## config.mk

```make
export PLATFORM = asap7
export DESIGN_NAME = instr_fetch_unit
export DESIGN_NICKNAME = d
export VERILOG_FILES = /design/src/rtl/fetch_pkg.sv /design/src/rtl/fetch_fifo.sv /design/src/rtl/instr_fetch_unit.sv
export SDC_FILE = /design/constraint.sdc
export NUM_CORES = 1
export LEC_CHECK = 0
export BUFFER_PORTS_ARGS = -buffer_cell BUFx2_ASAP7_75t_R
export CAP_MARGIN = 5
export CORE_MARGIN = 1
export CORE_UTILIZATION = 42
export CORNER = BC
export DETAILED_ROUTE_END_ITERATION = 10
export PLACE_DENSITY = 0.76
export SLEW_MARGIN = 5
export SYNTH_ARGS = -nofsm -noshare
export SYNTH_HDL_FRONTEND = slang
export SYNTH_SLANG_ARGS = --single-unit
```

## constraint.sdc

```tcl
# times in ps, capacitances in fF
create_clock -name clk -period 280 [get_ports clk]
set_input_delay 28 -clock clk [delete_from_list [all_inputs] [get_ports clk]]
set_output_delay 28 -clock clk [all_outputs]
set_load 0.5 [all_outputs]
```

## src/rtl/fetch_pkg.sv

```systemverilog
// Shared fetch-side types: state encoding and buffered entry layout.
// Optional perf counters in the top are enabled by FETCH_PERF_CNT_EN.
package fetch_pkg;

   localparam int XLEN     = 32;
   localparam int ADDR_LSB = 2;

   typedef enum logic {
      RUN,
      FLUSH
   } fetch_state_e;

   typedef struct packed {
      logic [XLEN-1:0] data;
      logic [XLEN-1:0] pc;
   } fetch_entry_t;

endpackage

```

## src/rtl/fetch_fifo.sv

```systemverilog
// Instruction buffer between memory capture and decode.
// Flush wins over push; pop alongside flush is harmless.
module fetch_fifo
   import fetch_pkg::*;
#(
   parameter int DEPTH = 2,
   localparam int PW = $clog2(DEPTH),
   localparam int CW = PW + 1
) (
   input  logic          clk,
   input  logic          rst_n,
   input  logic          push_i,
   input  fetch_entry_t  push_entry_i,
   input  logic          pop_i,
   input  logic          flush_i,
   output fetch_entry_t  head_o,
   output logic [CW-1:0] count_o,
   output logic          empty_o
);

   fetch_entry_t  mem_q [DEPTH];
   logic [PW-1:0] wr_ptr_q, wr_ptr_d;
   logic [PW-1:0] rd_ptr_q, rd_ptr_d;
   logic [CW-1:0] count_q, count_d;
   logic          do_push;
   logic          do_pop;

   assign empty_o = (count_q == '0);
   assign count_o = count_q;
   assign head_o  = empty_o ? '0 : mem_q[rd_ptr_q];
   assign do_push = push_i & ~flush_i;
   assign do_pop  = pop_i & ~empty_o & ~flush_i;

   // Next pointer and occupancy values.
   always_comb begin
      wr_ptr_d = wr_ptr_q;
      rd_ptr_d = rd_ptr_q;
      count_d  = count_q;
      if (flush_i) begin
         wr_ptr_d = '0;
         rd_ptr_d = '0;
         count_d  = '0;
      end else begin
         if (do_push) wr_ptr_d = wr_ptr_q + PW'(1);
         if (do_pop)  rd_ptr_d = rd_ptr_q + PW'(1);
         case ({do_push, do_pop})
            2'b10:   count_d = count_q + CW'(1);
            2'b01:   count_d = count_q - CW'(1);
            default: count_d = count_q;
         endcase
      end
   end

   // Entry storage; contents are masked by empty so no reset needed.
   always_ff @(posedge clk) begin
      if (do_push) mem_q[wr_ptr_q] <= push_entry_i;
   end

   // Pointer and count registers.
   always_ff @(posedge clk or negedge rst_n) begin
      if (!rst_n) begin
         wr_ptr_q <= '0;
         rd_ptr_q <= '0;
         count_q  <= '0;
      end else begin
         wr_ptr_q <= wr_ptr_d;
         rd_ptr_q <= rd_ptr_d;
         count_q  <= count_d;
      end
   end

endmodule

```

## src/rtl/instr_fetch_unit.sv

```systemverilog
// Fetch initiator for a 1-cycle sync ROM, buffered to decode.
// Define FETCH_PERF_CNT_EN to add fetch/stall/flush counters.
module instr_fetch_unit
   import fetch_pkg::*;
#(
   parameter logic [31:0] RESET_PC = 32'h0000_0000,
   parameter int          DEPTH    = 2
) (
   input  logic        clk,
   input  logic        rst_n,
   output logic [31:0] imem_addr,
   input  logic [31:0] imem_rdata,
   input  logic        redirect_valid,
   input  logic [31:0] redirect_pc,
   output logic        inst_valid,
   input  logic        inst_ready,
   output logic [31:0] inst_data,
   output logic [31:0] inst_pc
`ifdef FETCH_PERF_CNT_EN
   ,
   output logic [31:0] perf_fetch_cnt,
   output logic [31:0] perf_stall_cnt,
   output logic [31:0] perf_flush_cnt
`endif
);

   localparam int CW = $clog2(DEPTH) + 1;

   fetch_state_e  state_q;
   logic [31:0]   pc_q;
   logic [31:0]   req_pc_q;
   logic          req_valid_q;
   logic [CW-1:0] count;
   logic [CW:0]   occ;
   logic          empty;
   logic          pop;
   logic          issue;
   logic [31:0]   pc_inc;
   logic [31:0]   redir_pc_d;
   fetch_entry_t  push_entry;
   fetch_entry_t  head;

   assign pop        = inst_valid & inst_ready;
   assign occ        = {1'b0, count} + (CW+1)'(req_valid_q)
                       - (CW+1)'(pop);
   assign issue      = (state_q == RUN) & ~redirect_valid
                       & (occ < (CW+1)'(DEPTH));
   assign pc_inc     = pc_q + 32'd4;
   assign redir_pc_d = redirect_pc & ~32'h3;

   assign imem_addr  = {{ADDR_LSB{1'b0}}, pc_q[XLEN-1:ADDR_LSB]};
   assign push_entry = '{data: imem_rdata, pc: req_pc_q};
   assign inst_valid = ~empty;
   assign inst_data  = head.data;
   assign inst_pc    = head.pc;

   // Fetch FSM: redirect/flush sequencing, issue and PC advance.
   always_ff @(posedge clk or negedge rst_n) begin
      if (!rst_n) begin
         state_q     <= RUN;
         pc_q        <= RESET_PC;
         req_pc_q    <= '0;
         req_valid_q <= 1'b0;
      end else if (redirect_valid) begin
         state_q     <= FLUSH;
         pc_q        <= redir_pc_d;
         req_valid_q <= 1'b0;
      end else if (state_q == FLUSH) begin
         state_q     <= RUN;
         req_valid_q <= 1'b0;
      end else begin
         req_valid_q <= issue;
         if (issue) begin
            req_pc_q <= pc_q;
            pc_q     <= pc_inc;
         end
      end
   end

   fetch_fifo #(
      .DEPTH (DEPTH)
   ) u_fifo (
      .clk          (clk),
      .rst_n        (rst_n),
      .push_i       (req_valid_q),
      .push_entry_i (push_entry),
      .pop_i        (pop),
      .flush_i      (redirect_valid),
      .head_o       (head),
      .count_o      (count),
      .empty_o      (empty)
   );

`ifdef FETCH_PERF_CNT_EN
   // Free-running wrap-around event counters.
   always_ff @(posedge clk or negedge rst_n) begin
      if (!rst_n) begin
         perf_fetch_cnt <= '0;
         perf_stall_cnt <= '0;
         perf_flush_cnt <= '0;
      end else begin
         if (issue)
            perf_fetch_cnt <= perf_fetch_cnt + 32'd1;
         if (inst_valid & ~inst_ready)
            perf_stall_cnt <= perf_stall_cnt + 32'd1;
         if (redirect_valid)
            perf_flush_cnt <= perf_flush_cnt + 32'd1;
      end
   end
`endif

endmodule

```

; ---- After elaboration in Yosys (flattened, before gate mapping)
; Memory sizes are Yosys's and may differ from the RTL's.
; Index checks and enable logic that the tools add are counted.
[word_totals]
out_inout_bits = 97
ram_bits = 128
register_bits = 70
memories = 1
[classes]
muxes = 15
magnitude_cmp = 1
eq_ne = 3
reduce_logical = 7
bitwise_logic = 9
add_sub_neg = 7
[mem_list]
columns = memory, depth, width, rd, rd_clocked_by_memory_dff, wr, line
row1 = u_fifo.mem_q, 2, 64, 1, 0, 1, fetch_fifo.sv:21  ; fetch_entry_t mem_q [DEPTH];
[ops]
columns = op, n
row1 = $mux W32, 3
row2 = $mux W64, 1
row3 = $add A32 B3 Y32 const B, 1
row4 = $mux W1, 9
row5 = $and A1 B1 Y1, 6
row6 = $reduce_bool A2 Y1, 3
row7 = $pmux W2 S2, 1
row8 = $add A2 B1 Y3, 1
row9 = $lt A3 B2 Y1 const B, 1
row10 = $not A1 Y1, 3
row11 = $reduce_and A3 Y1, 1
row12 = $reduce_bool A3 Y1, 1
row13 = $sub A3 B1 Y3, 1
row14 = $add A1 B1 Y1 const B, 2
row15 = $add A2 B1 Y2 const B, 1
row16 = $eq A2 B1 Y1 const B, 1
row17 = $eq A2 B2 Y1 const B, 1
row18 = $logic_not A2 Y1, 1
row19 = $mux W2, 1
row20 = $ne A2 B2 Y1 const B, 1
row21 = $reduce_and A2 Y1, 1
row22 = $sub A2 B1 Y2 const B, 1

; ---- Depth between registers and ports, before layout
; Gate-level depths: netlist (run 1).
[logic_depth]
word_depth = 9
ltp_mapped = 7
ltp_nobuf = 6

; ---- Hierarchy
; Synthesis (run 1) repeated with hierarchy kept, for this count alone.
[unflattened]
hier_cells = 1029
area_unflattened_um2 = 135.536
[by_module_without_submodules]
columns = module, cells_each, seq_area_each_um2, n_inst, area_per_inst_um2
row1 = fetch_fifo, 654, 38.841, 1, 84.681
row2 = instr_fetch_unit, 375, 23.503, 1, 50.855

; ---- Least setup slack after synthesis (run 1)
; No wires, ideal clock.
[synth_path]
path_kind = register -> register
start = register pc_q[20]
end = register pc_q[30]
t_required_ps = 274.3
period_less_slack_ps = 223.9
stages_incl_launch_ff = 7
setup_ps = 5.7
slack_ps = 56.1
arrival_ps = 218.2
path_buffers = 1
cell_sequence = DFFASRHQNx1 > OR5x1 > BUFx3 > OR5x1 > OR4x2 > AO21x1 > AO221x2
[synth_between]
elab_chain_cells = 4
[synth_rtl]
columns = element, line
row1 = "start, declared", instr_fetch_unit.sv:30  ; logic [31:0] pc_q;
row2 = "start signal, assigned", instr_fetch_unit.sv:66  ; pc_q <= redir_pc_d;
row3 = "start signal, assigned", instr_fetch_unit.sv:75  ; pc_q <= pc_inc;
row4 = $add A32 B3 Y32, instr_fetch_unit.sv:48  ; assign pc_inc = pc_q + 32'd4;
row5 = $mux W32, instr_fetch_unit.sv:73  ; if (issue) begin
row6 = $mux W32, instr_fetch_unit.sv:68  ; end else if (state_q == FLUSH) begin
row7 = $mux W32, instr_fetch_unit.sv:64  ; end else if (redirect_valid) begin
; No other way between the ends. The select of a mux whose other input is x is not followed.
; A chain may end at the register's enable or synchronous reset.

; ---- Final worst setup path (run 1)
[layout_path]
start = register u_fifo.count_q[1] (netlist: u_fifo.count_o[1])
end = output inst_data[2]
[layout_between]
elab_chain_cells = 2
[layout_rtl]
columns = element, line
row1 = "start, declared", fetch_fifo.sv:24  ; logic [CW-1:0] count_q, count_d;
row2 = "start signal, assigned", fetch_fifo.sv:68  ; count_q <= count_d;
row3 = $logic_not A2 Y1, fetch_fifo.sv:28  ; assign empty_o = (count_q == '0);
row4 = $mux W64, fetch_fifo.sv:30  ; assign head_o = empty_o ? '0 : mem_q[rd_ptr_q];
row5 = "end, declared", instr_fetch_unit.sv:17  ; output logic [31:0] inst_data,
; No other way between the ends.

==> results.py, run 1 <==
metrics = {
    "cells_and_area": {
        "drive_gt1_share_pct": 45.3,
        "final_cell_mix": "325 x BUFx2, 124 x DFFHQNx1, 120 x NAND2x1",
        "final_common_cell": "BUFx2",
        "diodes": 0,
        "syn2layout_area_growth_pct": 25.6,
        "layout.nets": 1383,
    },
    "clock_tree": {
        "cts_sinks": 190,
        "numCtsBuffers": 17,
        "clockRootBuffer": "BUFx4",
        "clkLatencyLatePin_ps": 65,
        "clockBufferDepth": 2,
        "postCtsHoldBufs": 160,
        "htree_levels": 4,
        "postCtsSetupRepairBufs": 0,
        "cts-resized-gates": 0,
        "cts_tree": "done",
        "cts.clk_slew.worst_paths_ps": 15,
    },
    "route": {
        "vias": 9831,
        "via_per_inst": 6.75,
        "ant_nets": 0,
        "dr.pass1.iters": 4,
        "wl_per_cell_um": 1.92,
        "wl_mm": 2.79,
        "drt_iter0_drc": 271,
        "drc": 0,
    },
    "worst_setup_path": {
        "crit_arrival_ps": 241,
        "cp-start-kind": "flip-flop",
        "end_kind": "output port",
        "cpPeakStageDelay_ps": 52,
        "criticalPathCategory": "flip-flop to output port",
        "path_cells": "NAND2x1, BUFx3, OA211x2, BUFx2",
        "cp.buffers_inverters": 2,
        "critPathSlowestCell": "DFFASRHQNx1",
        "crit_path_max_fanout": 22,
        "crit_family": "flip-flops",
        "cp.required_ps": 252,
    },
    "floorplan": {
        "io_pins": 165,
        "rows": 64,
        "die-area_um2": 384,
        "die_w_um": 19.6,
        "coreArea_um2": 303,
        "dieHeight_um": 19.6,
        "start_util_pct": 42.8,
    },
    "sta": {
        "finalCritPeriodShare_pct": 96.1,
        "fin_tns_setup_ps": 0,
        "hold_viol_final": 0,
        "worst_pin_slew_ps": 173,
        "fin_skew_ps": 5.41,
        "max_clock_freq_mhz": 3720,
        "setup_violations": 0,
        "max_slew_margin_pct": 45.8,
        "rsz0062_at_grt": "no",
        "worst_hold_slack_ps": 2.76,
        "fin_crit_ps": 269,
        "drv_slew": 0,
    },
    "logic_synthesis": {
        "yosysTopAreaCell": "DFFHQNx1",
        "synth_seq_cells": 190,
        "ys_top_cells_by_area": "DFFHQNx1 28%, DFFASRHQNx1 19%, NAND2x1 8.1%",
        "async_flop_share_pct": 34.7,
        "synth_cells": 955,
        "ys.flop_type": "DFFHQNx1",
        "synth.yosys.seq_area_share_pct": 47.1,
        "ys_warn_count": 1,
        "synth_cell_types": 39,
        "netlist.area_leader.share_pct": 27.8,
        "syn_avg_cell_area_um2": 0.136,
        "syn_area_um2": 130,
    },
    "power": {
        "vdd_drop_max_v": 0.00663,
        "power_uw": 3200,
        "p_leak_uw": 0.0935,
        "powerDensity_nw_per_um2": 19600,
    },
    "worst_hold_path": {
        "hold_path_class": "input port to flip-flop",
    },
    "place": {
        "place_congestion": 0.559,
        "port_buffers": 158,
        "place_hpwl_mm": 1.83,
    },
    "grt": {
        "grtUsagem2_pct": 20.3,
        "grt_util_m3_pct": 17.6,
        "grt_busiest_layer": "M2",
        "grt_pass1_vias": 9063,
        "use_m4_pct": 2.30,
        "grt_pass1_wl_mm": 4.41,
        "track_usage_pct": 8.79,
        "overflow": 0,
        "grt_max_degree": 75,
    },
    "outcome": {
        "outcome": "completed",
    },
    "job": {
        "drv_cap": 0,
    },
}
power breakdown:
part | internal, uW | switching, uW | leakage [uW]
clock network | 499 | 409 | 0.00521
logic | 450 | 327 | 0.0618
registers | 1350 | 158 | 0.0266
total | 2300 | 894 | 0.0935
per-layer routing:
metal  vias up  wire, um
M6           0         0
M5           0       107
M1        3839         -
M7           -         0
M3         606      1370
M4         108       255
M2        5278      1060
cell families (layout without fill, tap and decap cells):
| kind of cell | Yosys count | after routing | synth area share [%] |
|---|---|---|---|
| flops | 190 | 190 | 47.1 |
| other cells | 2 | 70 | 0.0673 |
| xor+xnor | 7 | 7 | 0.864 |
| simple gates | 303 | 303 | 21.1 |
| compound gates | 279 | 279 | 23.3 |
| buf+inv | 174 | 479 | 7.54 |
registers in the layout (all words and copies together), names as in the netlist:
register	flops
req_pc_q	30
req_valid_q	1
pc_q	30
u_fifo.mem_q	124
state_q	1
u_fifo.rd_ptr_q	1
u_fifo.count_o	2
u_fifo.wr_ptr_q	1
final timing paths:
check / start / slack [ps] / cells past startpoint / endpoint
setup / recovery: u_fifo.count_o[1] / 11 / 4 / inst_data[2]
hold / removal: imem_rdata[22] / 3 / 4 / u_fifo.mem_q[0][54]
setup reg to reg: pc_q[2] / 23 / 6 / pc_q[24]
hold reg to reg: u_fifo.mem_q[0][21] / 36 / 1 / u_fifo.mem_q[0][21]
max in group asynchronous: rst_n / 205 / 4 / req_pc_q[3]
min in group asynchronous: rst_n / 5 / 3 / pc_q[17]
through the flow:
stage          cells  util, %  worst slack, ps  instance area, um2
2_1_floorplan   1023        -             56.1                 133
3_3_place_gp    1258     47.9             33.6                 145
3_5_place_dp    1258     47.9             31.6                 145
4_1_cts         1450     53.7             13.3                 163
5_1_grt         1456     53.8             2.15                 163
6_report        1456     53.8             11.0                 163
worst register-to-register path: cells and delay by family, from the launching register on:
| family | cells | stage delay, ps |
|---|---|---|
| AO/OA/AOI/OAI | 2 | 39 |
| buffers and inverters | 1 | 14 |
| flip-flops | 1 | 51 |
| AND/OR/NAND/NOR | 3 | 141 |
synthesized netlist by cell type (10+ instances only):
cell	number
AND3x1	13
NOR2x1	42
OR4x1	10
AO21x1	80
INVx1	102
OR3x1	18
AO221x1	12
BUFx2	68
DFFASRHQNx1	66
DFFHQNx1	124
AND2x2	74
OA211x2	70
NAND2x1	120
AOI21x1	40
OA21x2	56
cell type report:
class	count	area, um2
Clock buffer	23	4.75
Clock inverter	9	1.08
Fill cell	1443	140
Inverter	102	4.46
Multi-Input combinational cell	589	58.9
Sequential cell	190	61.2
Tap cell	128	3.73
Tie cell	70	3.06
Timing Repair Buffer	345	26.0
(Power assumes the default switching activity.)
==> run 2: changes to the inputs <==
--- a/config.mk
+++ b/config.mk
@@ -7,6 +7,7 @@
 export LEC_CHECK = 0
 export BUFFER_PORTS_ARGS = -buffer_cell BUFx2_ASAP7_75t_R
 export CAP_MARGIN = 5
+export CORE_ASPECT_RATIO = 0.7
 export CORE_MARGIN = 1
 export CORE_UTILIZATION = 42
 export CORNER = BC
==> constraint.sdc (replaced) <==
# times in ps, capacitances in fF
create_clock -name clk -period 330 [get_ports clk]
set_input_delay 33 -clock clk [delete_from_list [all_inputs] [get_ports clk]]
set_output_delay 33 -clock clk [all_outputs]
set_load 0.5 [all_outputs]
==> results.py, run 2 (synthesis results as in run 1) <==
metrics = {
    "floorplan": {
        "rows": 54,
        "die_w_um": 23.0,
        "dieHeight_um": 16.7,
        "io_pins": 165,
        "start_util_pct": 42.5,
        "die-area_um2": 385,
        "coreArea_um2": 305,
    },
    "route": {
        "drt_iter0_drc": 318,
        "m4_length_um": 305,
        "wl_per_cell_um": 2.02,
        "wl_m2_mm": 1.18,
        "ant_nets": 0,
        "drc": 0,
        "wl_mm": 2.79,
        "vias": 9556,
        "via_per_inst": 6.94,
        "dr.pass1.iters": 4,
        "m3_length_mm": 1.22,
    },
    "clock_tree": {
        "clockRootBuffer": "BUFx4",
        "cts-resized-gates": 0,
        "cts_sinks": 190,
        "clkLatencyLatePin_ps": 65,
        "cts_tree": "done",
        "postCtsHoldBufs": 111,
        "clockBufferDepth": 2,
        "numCtsBuffers": 17,
        "postCtsSetupRepairBufs": 0,
        "cts.clk_slew.worst_paths_ps": 15,
        "htree_levels": 4,
    },
    "grt": {
        "grt_max_degree": 67,
        "overflow": 0,
        "grt_pass1_vias": 8831,
        "grt_pass1_wl_mm": 4.38,
        "track_usage_pct": 8.77,
    },
    "cells_and_area": {
        "diodes": 0,
        "largest_reg_flops": 124,
        "fin_util_pct": 51.8,
        "syn2layout_area_growth_pct": 21.7,
        "fin_area_um2": 158,
        "final_cell_mix": "269 x BUFx2, 124 x DFFHQNx1, 120 x NAND2x1",
        "final_common_cell": "BUFx2",
        "fillers": 1546,
        "layout.nets": 1324,
        "drive_gt1_share_pct": 42.7,
        "reg_top3": "u_fifo.mem_q x124, pc_q x30, req_pc_q x30",
        "regMostFlops": "u_fifo.mem_q",
    },
    "sta": {
        "drv_slew": 0,
        "rsz0062_at_grt": "no",
        "fin_crit_ps": 287,
        "setup_violations": 0,
        "fin_ws_ps": 43.3,
        "fin_tns_setup_ps": 0,
        "max_slew_margin_pct": 27.3,
        "max_clock_freq_mhz": 3490,
        "fin_skew_ps": 4.72,
        "hold_viol_final": 0,
        "finalCritPeriodShare_pct": 86.9,
        "worst_pin_slew_ps": 233,
    },
    "worst_setup_path": {
        "regToRegStartpoint": "req_valid_q",
        "r2r_setup_slack_ps": 48,
        "criticalPathCategory": "flip-flop to output port",
        "reg2reg_depth": 6,
        "worstSetupEndpoint": "inst_data[6]",
        "crit_arrival_ps": 254,
        "crit_path_max_fanout": 32,
        "r2r-end": "pc_q[30]",
        "cp-start-kind": "flip-flop",
        "end_kind": "output port",
        "startpoint": "u_fifo.rd_ptr_q",
        "cp.required_ps": 297,
    },
    "power": {
        "vdd_drop_max_v": 0.00495,
        "powerDensity_nw_per_um2": 16600,
        "p_leak_uw": 0.0898,
        "power_uw": 2620,
    },
    "worst_hold_path": {
        "hold_path_class": "input port to flip-flop",
    },
    "job": {
        "drv_cap": 0,
    },
    "outcome": {
        "outcome": "completed",
    },
    "place": {
        "port_buffers": 158,
        "placed_area_um2": 144,
        "place_hpwl_mm": 1.94,
        "dp_slack_ps": 66.8,
        "place_congestion": 0.554,
    },
}
-- run 2: area by class of cell --
class	count	area [um2]	area share [%]
multi-input combinational	589	58.9	37.3
timing repair buffer	286	21.4	13.5
tap	108	3.15	1.99
clock inverter	14	2.35	1.48
tie	70	3.06	1.94
clock buffer	18	3.60	2.28
inverter	102	4.46	2.82
sequential	190	61.2	38.7
-- run 2: worst min path at each step --
stage | startpoint | endpoint | slack, ps | depth (start not counted)
2_1_floorplan | rst_n | pc_q[10] | 16 | 0
3_3_place_gp | u_fifo.mem_q[0][20] | u_fifo.mem_q[0][20] | 36 | 1
3_5_place_dp | u_fifo.mem_q[0][13] | u_fifo.mem_q[0][13] | 37 | 1
4_1_cts | redirect_pc[18] | pc_q[18] | 0.8 | 4
5_1_grt | redirect_pc[11] | pc_q[11] | 0.3 | 4
6_report | redirect_pc[18] | pc_q[18] | 2 | 4
-- run 2: power breakdown --
group	switching [uW]	internal (uW)	total, uW
combinational	267	356	623
clock	371	342	713
sequential	139	1150	1290
total	777	1850	2620
-- run 2: metrics by stage --
stage	cells	hold WS, ps
final	1377	2.42
after global routing	1377	0.334
after CTS	1377	0.786
after detailed placement	1234	36.5
after global placement	1234	36.2
after floorplan	1023	16.1
-- run 2: layer usage --
| layer | vias to the layer above | share of wire (%) | global-route usage (%) |
|---|---|---|---|
| M7 | - | 0 | 0 |
| M6 | 0 | 0 | 0 |
| M5 | 0 | 3.0 | 1.94 |
| M4 | 124 | 11 | 3.30 |
| M3 | 608 | 44 | 15.7 |
| M2 | 5103 | 42 | 22.3 |
| M1 | 3721 | - | - |
-- run 2: worst max-delay path: stages (launching register included) --
cell and delay [ps]:
DFFASRHQNx1 79, BUFx6f 34, NAND2x1 19, OA211x2 21, BUFx2 13
==> run 3: changes to the inputs <==
==> constraint.sdc (replaced) <==
# times in ps, capacitances in fF
create_clock -name clk -period 310 [get_ports clk]
set_input_delay 31 -clock clk [delete_from_list [all_inputs] [get_ports clk]]
set_output_delay 31 -clock clk [all_outputs]
set_load 0.5 [all_outputs]
==> results.py, run 3 (synthesis results as in run 1) <==
metrics = {
    "sta": {
        "hold_viol_final": 0,
        "fin_tns_setup_ps": 0,
        "max_clock_freq_mhz": 3490,
        "max_slew_margin_pct": 49.2,
        "worst_pin_slew_ps": 163,
        "drv_slew": 0,
        "setup_violations": 0,
        "rsz0062_at_grt": "no",
        "fin_crit_ps": 287,
        "fin_skew_ps": 4.60,
        "finalCritPeriodShare_pct": 92.5,
    },
    "power": {
        "vdd_drop_max_v": 0.00557,
        "p_leak_uw": 0.0912,
        "powerDensity_nw_per_um2": 17500,
    },
    "grt": {
        "grt_pass1_vias": 8648,
        "overflow": 0,
        "grt_pass1_wl_mm": 4.42,
        "track_usage_pct": 8.92,
        "grt_max_degree": 93,
    },
    "worst_setup_path": {
        "critPathSlowestCell": "OA211x2",
        "criticalPathCategory": "flip-flop to output port",
        "cp.buffers_inverters": 2,
        "cpPeakStageDelay_ps": 54,
        "cp.required_ps": 279,
        "end_kind": "output port",
        "reg2reg_depth": 7,
        "cp-start-kind": "flip-flop",
        "r2r_setup_slack_ps": 30,
        "r2r-end": "pc_q[24]",
        "path_cells": "NAND2x1, BUFx3, OA211x2, BUFx2",
        "crit_arrival_ps": 256,
        "regToRegStartpoint": "req_valid_q",
        "crit_family": "compound AO/OA/AOI/OAI gates",
        "crit_path_max_fanout": 65,
    },
    "route": {
        "ant_nets": 0,
        "drc": 0,
        "dr.pass1.iters": 4,
        "m4_length_um": 313,
        "drt_iter0_drc": 296,
        "via_per_inst": 6.89,
        "wl_mm": 2.85,
        "wl_per_cell_um": 2.03,
        "wl_m2_mm": 1.18,
        "m3_length_mm": 1.26,
        "vias": 9654,
    },
    "clock_tree": {
        "postCtsSetupRepairBufs": 0,
        "clockRootBuffer": "BUFx4",
        "cts_sinks": 190,
        "numCtsBuffers": 17,
        "clockBufferDepth": 2,
        "cts_tree": "done",
        "cts.clk_slew.worst_paths_ps": 16,
        "clkLatencyLatePin_ps": 65,
        "htree_levels": 4,
    },
    "floorplan": {
        "die-area_um2": 385,
        "start_util_pct": 42.5,
        "dieHeight_um": 16.7,
        "io_pins": 165,
        "rows": 54,
        "coreArea_um2": 305,
        "die_w_um": 23.0,
    },
    "job": {
        "drv_cap": 0,
    },
    "place": {
        "place_congestion": 0.565,
        "place_hpwl_mm": 1.91,
        "port_buffers": 158,
    },
    "cells_and_area": {
        "reg_top3": "u_fifo.mem_q x124, pc_q x30, req_pc_q x30",
        "drive_gt1_share_pct": 43.8,
        "final_cell_mix": "292 x BUFx2, 124 x DFFHQNx1, 120 x NAND2x1",
        "fillers": 1527,
        "regArea_um2": 61.2,
        "regMostFlops": "u_fifo.mem_q",
        "diodes": 0,
        "layout.nets": 1349,
        "multi_input_area_um2": 58.9,
        "largest_reg_flops": 124,
        "final_common_cell": "BUFx2",
        "fin_util_pct": 52.5,
        "syn2layout_area_growth_pct": 23.4,
    },
    "worst_hold_path": {
        "hp-start": "imem_rdata[4]",
        "hold_path_class": "input port to flip-flop",
        "hold_end": "u_fifo.mem_q[1][36]",
        "hold_depth": 4,
    },
    "outcome": {
        "outcome": "completed",
    },
}
==> run 3: final cells by class <==
| type | instances | area share [%] |
|---|---|---|
| Multi-Input combinational cell | 589 | 36.7 |
| Timing Repair Buffer | 311 | 14.5 |
| Tap cell | 108 | 1.96 |
| Clock inverter | 15 | 1.84 |
| Sequential cell | 190 | 38.1 |
| Inverter | 102 | 2.78 |
| Tie cell | 70 | 1.91 |
| Clock buffer | 17 | 2.10 |
==> run 3: tightest hold or removal path: stages <==
cell and delay, ps:
BUFx2 10, BUFx2 12, BUFx2 13, AO21x1 14
==> run 3: report_power, final <==
part | total (uW) | switching (uW) | leakage [uW] | internal (uW)
combinational | 673 | 287 | 0.0599 | 386
clock | 759 | 410 | 0.00466 | 349
sequential | 1370 | 149 | 0.0266 | 1220
==> run 3: how the worst max path moves through the flow <==
| stage | cells after the start | startpoint | endpoint |
|---|---|---|---|
| floorplan | 6 | pc_q[20] | pc_q[30] |
| global placement | 6 | req_valid_q | pc_q[20] |
| CTS | 4 | u_fifo.count_o[1] | inst_pc[28] |
| finish | 4 | u_fifo.count_o[0] | inst_data[0] |
| global route | 4 | u_fifo.count_o[1] | inst_pc[12] |
| detailed placement | 6 | req_valid_q | pc_q[30] |
==> run 3: layer usage <==
metal	global-route usage [%]	share of wire, %
M5	1.79	2.8
M2	23.0	41
M3	16.0	44
M4	3.09	11
M6	0	0.35
M7	0	0
==> run 3: through the flow <==
stage                     worst slack, ps  power [uW]  area, um2  hold slack [ps]  std cells
final                                23.3        2800        160             2.90       1402
after global routing                 11.5        2890        160            0.105       1402
after CTS                            26.3        2810        159           0.0848       1388
after detailed placement             46.7        2030        144             36.5       1236
after global placement               48.7        2020        144             36.3       1236
after floorplan                      86.1        1900        133             14.1       1023
==> run 3: what timing repair did <==
| item | in CTS | in global routing |
|---|---|---|
| gates resized for setup | 0 | 0 |
| endpoints found under the hold margin | 120 | 18 |
| setup endpoints to repair | 0 | 0 |
| hold buffers | 120 | 14 |
